===== src/rtl/core_ctrl_pkg.sv =====
// core_ctrl_pkg
// Shared definitions for the NPC core sequencer: state encodings, the default
// fetch/LSU watchdog limit, and a helper that identifies the handshake wait
// states that the optional watchdog (CORE_CTRL_TIMEOUT_EN) supervises.
package core_ctrl_pkg;

    typedef enum logic [2:0] {
        ST_RST   = 3'd0,
        ST_FETCH = 3'd1,
        ST_IWAIT = 3'd2,
        ST_EXEC  = 3'd3,
        ST_MREQ  = 3'd4,
        ST_MWAIT = 3'd5,
        ST_WB    = 3'd6,
        ST_HALT  = 3'd7
    } state_e;

    localparam int TIMEOUT_CYCLES_DEFAULT = 255;

    function automatic logic is_wait_state(state_e s);
        return (s == ST_FETCH) || (s == ST_IWAIT) || (s == ST_MREQ) || (s == ST_MWAIT);
    endfunction

endpackage


===== src/rtl/core_ctrl_if.sv =====
// core_ctrl_if
// Fetch and load/store handshake bundle between the core sequencer and the
// instruction memory / LSU.
//   master : the sequencer (drives request valids and response readies)
//   slave  : instruction memory + LSU (drive request readies and response valids)
interface core_ctrl_if;

    logic if_req_valid;
    logic if_req_ready;
    logic if_resp_valid;
    logic if_resp_ready;
    logic ls_req_valid;
    logic ls_req_ready;
    logic ls_resp_valid;
    logic ls_resp_ready;

    modport master (
        output if_req_valid,
        input  if_req_ready,
        input  if_resp_valid,
        output if_resp_ready,
        output ls_req_valid,
        input  ls_req_ready,
        input  ls_resp_valid,
        output ls_resp_ready
    );

    modport slave (
        input  if_req_valid,
        output if_req_ready,
        output if_resp_valid,
        input  if_resp_ready,
        input  ls_req_valid,
        output ls_req_ready,
        output ls_resp_valid,
        input  ls_resp_ready
    );

endinterface


===== src/rtl/bus_watchdog.sv =====
// bus_watchdog
// Counts consecutive cycles the sequencer spends in one handshake wait state
// and flags expiry on the LIMIT-th such cycle. Only built when
// CORE_CTRL_TIMEOUT_EN is defined; otherwise this file is empty.
// Ports:
//   clk, rst_n  core clock, async active-low reset
//   clear       first cycle of a newly entered state (count restarts here)
//   count_en    current state is a supervised wait state
//   expired     this cycle is the LIMIT-th cycle in the current wait state
`ifdef CORE_CTRL_TIMEOUT_EN
module bus_watchdog
    import core_ctrl_pkg::*;
#(
    parameter int LIMIT = TIMEOUT_CYCLES_DEFAULT
) (
    input  logic clk,
    input  logic rst_n,
    input  logic clear,
    input  logic count_en,
    output logic expired
);

    localparam int W = ($clog2(LIMIT + 1) > 8) ? $clog2(LIMIT + 1) : 8;

    logic [W-1:0] cnt;
    logic [W-1:0] cnt_eff;

    // cnt_eff = cycles already spent in this state before the current one
    assign cnt_eff = clear ? '0 : cnt;
    assign expired = count_en && (cnt_eff >= W'(LIMIT - 1));

    always_ff @(posedge clk or negedge rst_n) begin
        if (!rst_n) begin
            cnt <= '0;
        end else if (count_en) begin
            cnt <= cnt_eff + W'(1);
        end else begin
            cnt <= '0;
        end
    end

endmodule
`endif


===== src/rtl/core_ctrl.sv =====
// core_ctrl
// Multicycle sequencer for the NPC single-issue core. Walks each instruction
// through fetch, decode/execute, an optional LSU phase and writeback, and
// stops for good on ebreak.
// Ports:
//   clk, rst_n                  core clock, async active-low reset
//   bus (core_ctrl_if.master)   fetch and LSU handshakes
//   dec_*                       decoder outputs, sampled in EXEC
//   br_taken                    execute result for jumps/branches
//   inst_en                     instruction register load strobe
//   rf_wen, pc_wen, pc_sel_jump writeback strobes
//   halt                        sticky stop (ebreak or watchdog)
//   bus_err                     sticky watchdog expiry
//   retire_cnt                  retired-instruction counter, wraps
// Build option CORE_CTRL_TIMEOUT_EN: adds bus_watchdog, which sends the FSM to
// HALT with bus_err set after TIMEOUT_CYCLES cycles in one wait state.
// Without it bus_err stays 0 and waits are unbounded.
//
// state | meaning
// RST   | first cycle after reset release
// FETCH | fetch request raised, waiting for if_req_ready
// IWAIT | waiting for instruction word, loads IR on if_resp_valid
// EXEC  | decoder outputs valid, choose HALT / MREQ / WB
// MREQ  | LSU request raised, waiting for ls_req_ready
// MWAIT | waiting for LSU response
// WB    | one-cycle register/PC write, instruction retires
// HALT  | terminal, only reset leaves
module core_ctrl
    import core_ctrl_pkg::*;
#(
    parameter int DATA_LEN       = 32,
    parameter int TIMEOUT_CYCLES = TIMEOUT_CYCLES_DEFAULT
) (
    input  logic                clk,
    input  logic                rst_n,
    core_ctrl_if.master         bus,
    input  logic                dec_is_load,
    input  logic                dec_is_store,
    input  logic                dec_dest_wen,
    input  logic                dec_jump,
    input  logic                dec_ebreak,
    input  logic                br_taken,
    output logic                inst_en,
    output logic                rf_wen,
    output logic                pc_wen,
    output logic                pc_sel_jump,
    output logic                halt,
    output logic                bus_err,
    output logic [DATA_LEN-1:0] retire_cnt
);

    state_e state;
    logic   wd_clear;
    logic   wd_expired;

`ifdef CORE_CTRL_TIMEOUT_EN
    logic wd_count_en;

    assign wd_count_en = is_wait_state(state);

    bus_watchdog #(
        .LIMIT (TIMEOUT_CYCLES)
    ) u_bus_watchdog (
        .clk      (clk),
        .rst_n    (rst_n),
        .clear    (wd_clear),
        .count_en (wd_count_en),
        .expired  (wd_expired)
    );
`else
    logic unused_timeout;

    assign wd_expired     = 1'b0;
    assign unused_timeout = (TIMEOUT_CYCLES != 0) | wd_clear;
`endif

    // A completed handshake wins over a watchdog expiry in the same cycle.
    always_ff @(posedge clk or negedge rst_n) begin
        if (!rst_n) begin
            state      <= ST_RST;
            halt       <= 1'b0;
            bus_err    <= 1'b0;
            retire_cnt <= '0;
            wd_clear   <= 1'b0;
        end else begin
            wd_clear <= 1'b0;
            unique case (state)
                ST_RST: begin
                    state    <= ST_FETCH;
                    wd_clear <= 1'b1;
                end
                ST_FETCH: begin
                    if (bus.if_req_ready) begin
                        state    <= ST_IWAIT;
                        wd_clear <= 1'b1;
                    end else if (wd_expired) begin
                        state   <= ST_HALT;
                        halt    <= 1'b1;
                        bus_err <= 1'b1;
                    end
                end
                ST_IWAIT: begin
                    if (bus.if_resp_valid) begin
                        state <= ST_EXEC;
                    end else if (wd_expired) begin
                        state   <= ST_HALT;
                        halt    <= 1'b1;
                        bus_err <= 1'b1;
                    end
                end
                ST_EXEC: begin
                    if (dec_ebreak) begin
                        state      <= ST_HALT;
                        halt       <= 1'b1;
                        retire_cnt <= retire_cnt + DATA_LEN'(1);
                    end else if (dec_is_load || dec_is_store) begin
                        state    <= ST_MREQ;
                        wd_clear <= 1'b1;
                    end else begin
                        state <= ST_WB;
                    end
                end
                ST_MREQ: begin
                    if (bus.ls_req_ready) begin
                        state    <= ST_MWAIT;
                        wd_clear <= 1'b1;
                    end else if (wd_expired) begin
                        state   <= ST_HALT;
                        halt    <= 1'b1;
                        bus_err <= 1'b1;
                    end
                end
                ST_MWAIT: begin
                    if (bus.ls_resp_valid) begin
                        state <= ST_WB;
                    end else if (wd_expired) begin
                        state   <= ST_HALT;
                        halt    <= 1'b1;
                        bus_err <= 1'b1;
                    end
                end
                ST_WB: begin
                    state      <= ST_FETCH;
                    wd_clear   <= 1'b1;
                    retire_cnt <= retire_cnt + DATA_LEN'(1);
                end
                ST_HALT: begin
                    state <= ST_HALT;
                end
            endcase
        end
    end

    // Handshake outputs and strobes decode straight from the state register.
    assign bus.if_req_valid  = (state == ST_FETCH);
    assign bus.if_resp_ready = (state == ST_IWAIT);
    assign bus.ls_req_valid  = (state == ST_MREQ);
    assign bus.ls_resp_ready = (state == ST_MWAIT);

    assign inst_en     = (state == ST_IWAIT) && bus.if_resp_valid;
    assign pc_wen      = (state == ST_WB);
    assign rf_wen      = (state == ST_WB) && dec_dest_wen;
    assign pc_sel_jump = (state == ST_WB) && dec_jump && br_taken;

endmodule


===== src/flat_wrapper.sv =====
// flat-port wrapper written by rule: the top's interface ports become plain ports
module core_ctrl_flat import core_ctrl_pkg::*;
#(
    parameter int DATA_LEN       = 32,
    parameter int TIMEOUT_CYCLES = TIMEOUT_CYCLES_DEFAULT
)
  (clk, rst_n, dec_is_load, dec_is_store, dec_dest_wen, dec_jump, dec_ebreak, br_taken, inst_en, rf_wen, pc_wen, pc_sel_jump, halt, bus_err, retire_cnt, bus_if_req_valid, bus_if_req_ready, bus_if_resp_valid, bus_if_resp_ready, bus_ls_req_valid, bus_ls_req_ready, bus_ls_resp_valid, bus_ls_resp_ready);
  core_ctrl_if bus_i ();
  input  logic clk;
  input  logic rst_n;
  input  logic dec_is_load;
  input  logic dec_is_store;
  input  logic dec_dest_wen;
  input  logic dec_jump;
  input  logic dec_ebreak;
  input  logic br_taken;
  output logic inst_en;
  output logic rf_wen;
  output logic pc_wen;
  output logic pc_sel_jump;
  output logic halt;
  output logic bus_err;
  output logic [DATA_LEN-1:0] retire_cnt;
  output wire logic [$bits(bus_i.if_req_valid)-1:0] bus_if_req_valid;
  input wire logic [$bits(bus_i.if_req_ready)-1:0] bus_if_req_ready;
  input wire logic [$bits(bus_i.if_resp_valid)-1:0] bus_if_resp_valid;
  output wire logic [$bits(bus_i.if_resp_ready)-1:0] bus_if_resp_ready;
  output wire logic [$bits(bus_i.ls_req_valid)-1:0] bus_ls_req_valid;
  input wire logic [$bits(bus_i.ls_req_ready)-1:0] bus_ls_req_ready;
  input wire logic [$bits(bus_i.ls_resp_valid)-1:0] bus_ls_resp_valid;
  output wire logic [$bits(bus_i.ls_resp_ready)-1:0] bus_ls_resp_ready;
  assign bus_if_req_valid = bus_i.if_req_valid;
  assign bus_i.if_req_ready = bus_if_req_ready;
  assign bus_i.if_resp_valid = bus_if_resp_valid;
  assign bus_if_resp_ready = bus_i.if_resp_ready;
  assign bus_ls_req_valid = bus_i.ls_req_valid;
  assign bus_i.ls_req_ready = bus_ls_req_ready;
  assign bus_i.ls_resp_valid = bus_ls_resp_valid;
  assign bus_ls_resp_ready = bus_i.ls_resp_ready;
  core_ctrl #(.DATA_LEN(DATA_LEN), .TIMEOUT_CYCLES(TIMEOUT_CYCLES)) u_core (.clk(clk), .rst_n(rst_n), .bus(bus_i), .dec_is_load(dec_is_load), .dec_is_store(dec_is_store), .dec_dest_wen(dec_dest_wen), .dec_jump(dec_jump), .dec_ebreak(dec_ebreak), .br_taken(br_taken), .inst_en(inst_en), .rf_wen(rf_wen), .pc_wen(pc_wen), .pc_sel_jump(pc_sel_jump), .halt(halt), .bus_err(bus_err), .retire_cnt(retire_cnt));
endmodule

===== config.mk =====
export PLATFORM = ihp-sg13g2
export DESIGN_NAME = core_ctrl_flat
export DESIGN_NICKNAME = d
export VERILOG_FILES = /design/src/rtl/core_ctrl_pkg.sv /design/src/rtl/core_ctrl_if.sv /design/src/rtl/bus_watchdog.sv /design/src/rtl/core_ctrl.sv /design/src/flat_wrapper.sv
export SDC_FILE = /design/constraint.sdc
export NUM_CORES = 1
export LEC_CHECK = 0
export BUFFER_PORTS_ARGS = -buffer_cell sg13g2_buf_2
export CORE_MARGIN = 17
export CORE_UTILIZATION = 52
export CTS_BUF_LIST = sg13g2_buf_16
export DETAILED_ROUTE_END_ITERATION = 8
export PLACE_DENSITY = 0.81
export SETUP_SLACK_MARGIN = 0.1
export SYNTH_ARGS = -nofsm -noshare
export SYNTH_HDL_FRONTEND = slang
export SYNTH_SLANG_ARGS = --single-unit

===== constraint.sdc =====
create_clock -name clk -period 1.7 [get_ports clk]
set_input_delay 0.17 -clock clk [delete_from_list [all_inputs] [get_ports clk]]
set_output_delay 0.17 -clock clk [all_outputs]
set_load 0.01 [all_outputs]

==> metrics list <==
- For this run, the number of Yosys warnings is 1.
- Gates resized, CTS repair: 0
* Area fraction of the dominant cell type after synthesis: 0.5731
- Together, buffers and inverters on the worst path number 1.
* Endpoints failing hold: 0
* Total number of cells along the worst setup path: 6
* Pwr Density: approximately 700 mW/mm2
- In this run, post-CTS hold repair placed 0 buffers.
- Detailed placement finished with a half-perimeter wire length of between 4 and 5 mm.
- Syn Std Cell Area: approximately 0.003 mm2
* Dominant delay contributor by cell family on the critical path: simple AND/OR/NAND/NOR gates
- Setup_tns: 0 ns
- Number of unique standard cell types used by synthesis: 25
* Outcome: finished, final reports clean
- Net total in the final layout: approximately 240
- STA classifies the critical path startpoint as a flop.
* Avg Inst Size Synth: slightly below 20 um2
- In the finished design, the share of the clock period the worst path needs comes to 0.8529.
- VDD sags by at most 4.675 mV.
- Number of buffers created by CTS: 9
- Final-report max-slew violation count: 0
- Remaining routing DRC violations: 0
* Placement row count: 19
- Highest-delay cell along the critical path: sg13g2_dfrbpq_1
* Flip-flop cell with the highest count after synthesis: sg13g2_dfrbpq_1
- Max-cap violations in this run came to 0.
- After detailed routing, the average wire length per cell comes to 24.44 um.
- Final Util: 0.7253
- Syn Nets: about 170
- Count leader, synth: sg13g2_dfrbpq_1
- The most critical setup path has its startpoint at u_core.state[2]$_DFFE_PN0P_.
- Summing all multi-input logic gate instances after layout gives 0.001219 mm2.
* Arrival time at the worst endpoint: 1.49 ns
- The endpoint identified for the worst register-to-register timing path is u_core.retire_cnt[24]$_DFFE_PN0P_.
- Setup repair after global routing left no endpoint under its margin.
- Drt pass-1 iters: 4
- Filler Cell Count: between 200 and 250
- The floorplan step set the die height to 110.9 um.
* Routed vias: around 1300
* Class of the tightest hold or removal check: in -> async
- Dividing the detail-routed via count by the number of cells gives approximately 5.7.
- Number of setup violations in the final report: 0
* Full die area: between 0.01 and 0.015 mm2
- The number of antenna violations at the first check in global routing was 0.
* Clock H-tree levels: 3
- Worst setup skew after layout: approximately 0.00077 ns
* Critical R2R Launch: u_core.state[2]$_DFFE_PN0P_
* Post-CTS clock slew at the launch and capture registers of the worst setup and hold paths: ~0.020 ns
- Effective utilization at floorplan: 0.5614
- In this run the tool buffered the top-level ports with 52 buffer cells.
- Clock tree synthesis selected as its root buffer the cell sg13g2_buf_16.
- Most frequent cells after synthesis: sg13g2_dfrbpq_1, sg13g2_xnor2_1, sg13g2_nand2_1, sg13g2_nand3_1
* Required time at the worst-slack endpoint: 1.74 ns
* Maximum number of buffers from clock root to sink: 2
- Of all nets on the critical path, the largest fanout is 7.
- Wire length of the first global-routing pass: just under 9 mm
* Fraction of layout cells with a size suffix above 1: 0.2876
- Largest net degree at the start of global routing: 9
- Remaining global-route overflow: 0
- #FFs+latches synth: 36
- Registers take ~0.0018 mm2.
* Slowest Stage Delay on Critical Path: about 0.24 ns
- Area growth, synth to finish: 29.19%
* GRT Total Usage: 0.06710
- Global placement routability congestion: approximately 0.50
- Clock latency reported for the late side of the worst-skew pair: 0.16 ns
* Top cell type by total area after synthesis: sg13g2_dfrbpq_1
- Across all hold checks on the routed design, the worst slack comes to 0.2210 ns.
- TritonCTS built the clock tree.
- Timing would allow up to approximately 690 MHz.
- The critical path goes through nand3b_1 -> a21o_2 -> nor4_2 -> buf_1 -> nand4_1 -> xnor2_1.
- In this run the tightest slew margin relative to its limit is 0.8791.
* Final antenna-violating net count: 0
- The number of global-route vias before repair is 1393.
* Total inserted antenna cells: 0
- Max-fanout violation count: 0
- Number of setup buffers added after CTS: 0
* Register-to-Register Setup Slack: around 0.25 ns
* Initial DRC count: 86
- Pin placement for this block handled 54 I/O pins.
* Largest cells by area after synthesis: sg13g2_dfrbpq_1, sg13g2_xnor2_1, sg13g2_nand2_1
* FF-to-FF path depth: 6
* Transition time at the pin with the least slew margin: about 0.3 ns
- Of the synthesized area, sequential elements account for 0.5731.
- Final worst path period need: between 1 and 1.5 ns
- The critical path is of the reg -> reg type.
- For this design the static power due to leakage is between 100 and 150 nW.
- The core region is roughly 0.0055 mm2.
- Crit. End Element: flop
* Floorplan die width: 110.9 um
- Number of tap cells inserted: 0
- Routed wire length: 5.524 mm
* Count of mapped cells out of synthesis: about 160
- CTS saw 36 sinks.
cell usage in the layout (no fill, tap or decap), types with 4 or more instances in the layout:
master           count
sg13g2_buf_2        52
sg13g2_nand2_1      18
sg13g2_and2_1        8
sg13g2_inv_1        10
sg13g2_nand4_1       8
sg13g2_dfrbpq_1     36
sg13g2_nand3_1      11
sg13g2_buf_1         7
sg13g2_o21ai_1       6
sg13g2_nand2b_1      4
sg13g2_buf_16        9
sg13g2_xor2_1        5
sg13g2_nor2_1        8
sg13g2_xnor2_1      27
through the flow:
stage | power [mW] | std cells | cell area [um2] | worst slack, ns
floorplan | 1.594 | 157 | 3077 | 0.4875
global placement | 1.722 | 213 | 3545 | 0.3538
detailed placement | 1.741 | 213 | 3545 | 0.2790
CTS | 2.807 | 226 | 3975 | 0.2646
global route | 2.889 | 226 | 3975 | 0.1310
finish | 2.791 | 226 | 3975 | 0.2501
cell type report:
class	count	share of cell area
Clock buffer	9	0.1027
Clock inverter	4	0.005477
Inverter	6	0.008215
Multi-Input combinational cell	111	0.3067
Sequential cell	36	0.4436
Tie cell	1	0.001826
Timing Repair Buffer	59	0.1314
logic make-up after synthesis:
kind of cell,count (synthesis),share of synthesized area
simple gates,68,0.2087
other cells,1,0.002359
buf+inv,9,0.02830
compound gates,11,0.03653
xor+xnor,32,0.1509
flops,36,0.5731
state kept, by name, indices dropped and copies added, names as in the netlist:
register	count
u_core.retire_cnt	32
u_core.halt	1
u_core.state	3
layer usage:
| layer | GRT usage | routed length, um | up-vias |
|---|---|---|---|
| Metal5 | 0 | 0 | - |
| Metal4 | 0 | 82 | 0 |
| Metal1 | - | - | 690 |
| Metal2 | 0.1885 | 3197 | 580 |
| Metal3 | 0.09243 | 2244 | 17 |
worst max-delay path by stage:
stage,end,slack (ns)
final,u_core.retire_cnt[24]$_DFFE_PN0P_,0.25
after global routing,u_core.retire_cnt[24]$_DFFE_PN0P_,0.13
after CTS,u_core.retire_cnt[24]$_DFFE_PN0P_,0.26
after detailed placement,u_core.retire_cnt[24]$_DFFE_PN0P_,0.28
after global placement,u_core.retire_cnt[24]$_DFFE_PN0P_,0.35
after floorplan,u_core.retire_cnt[30]$_DFFE_PN0P_,0.49
power by group:
group          total, mW  internal [mW]  switching, mW
Combinational      0.367          0.173          0.194
Clock               1.06          0.774          0.284
Sequential          1.37           1.29         0.0771
Power figures use the tool's default switching activity.
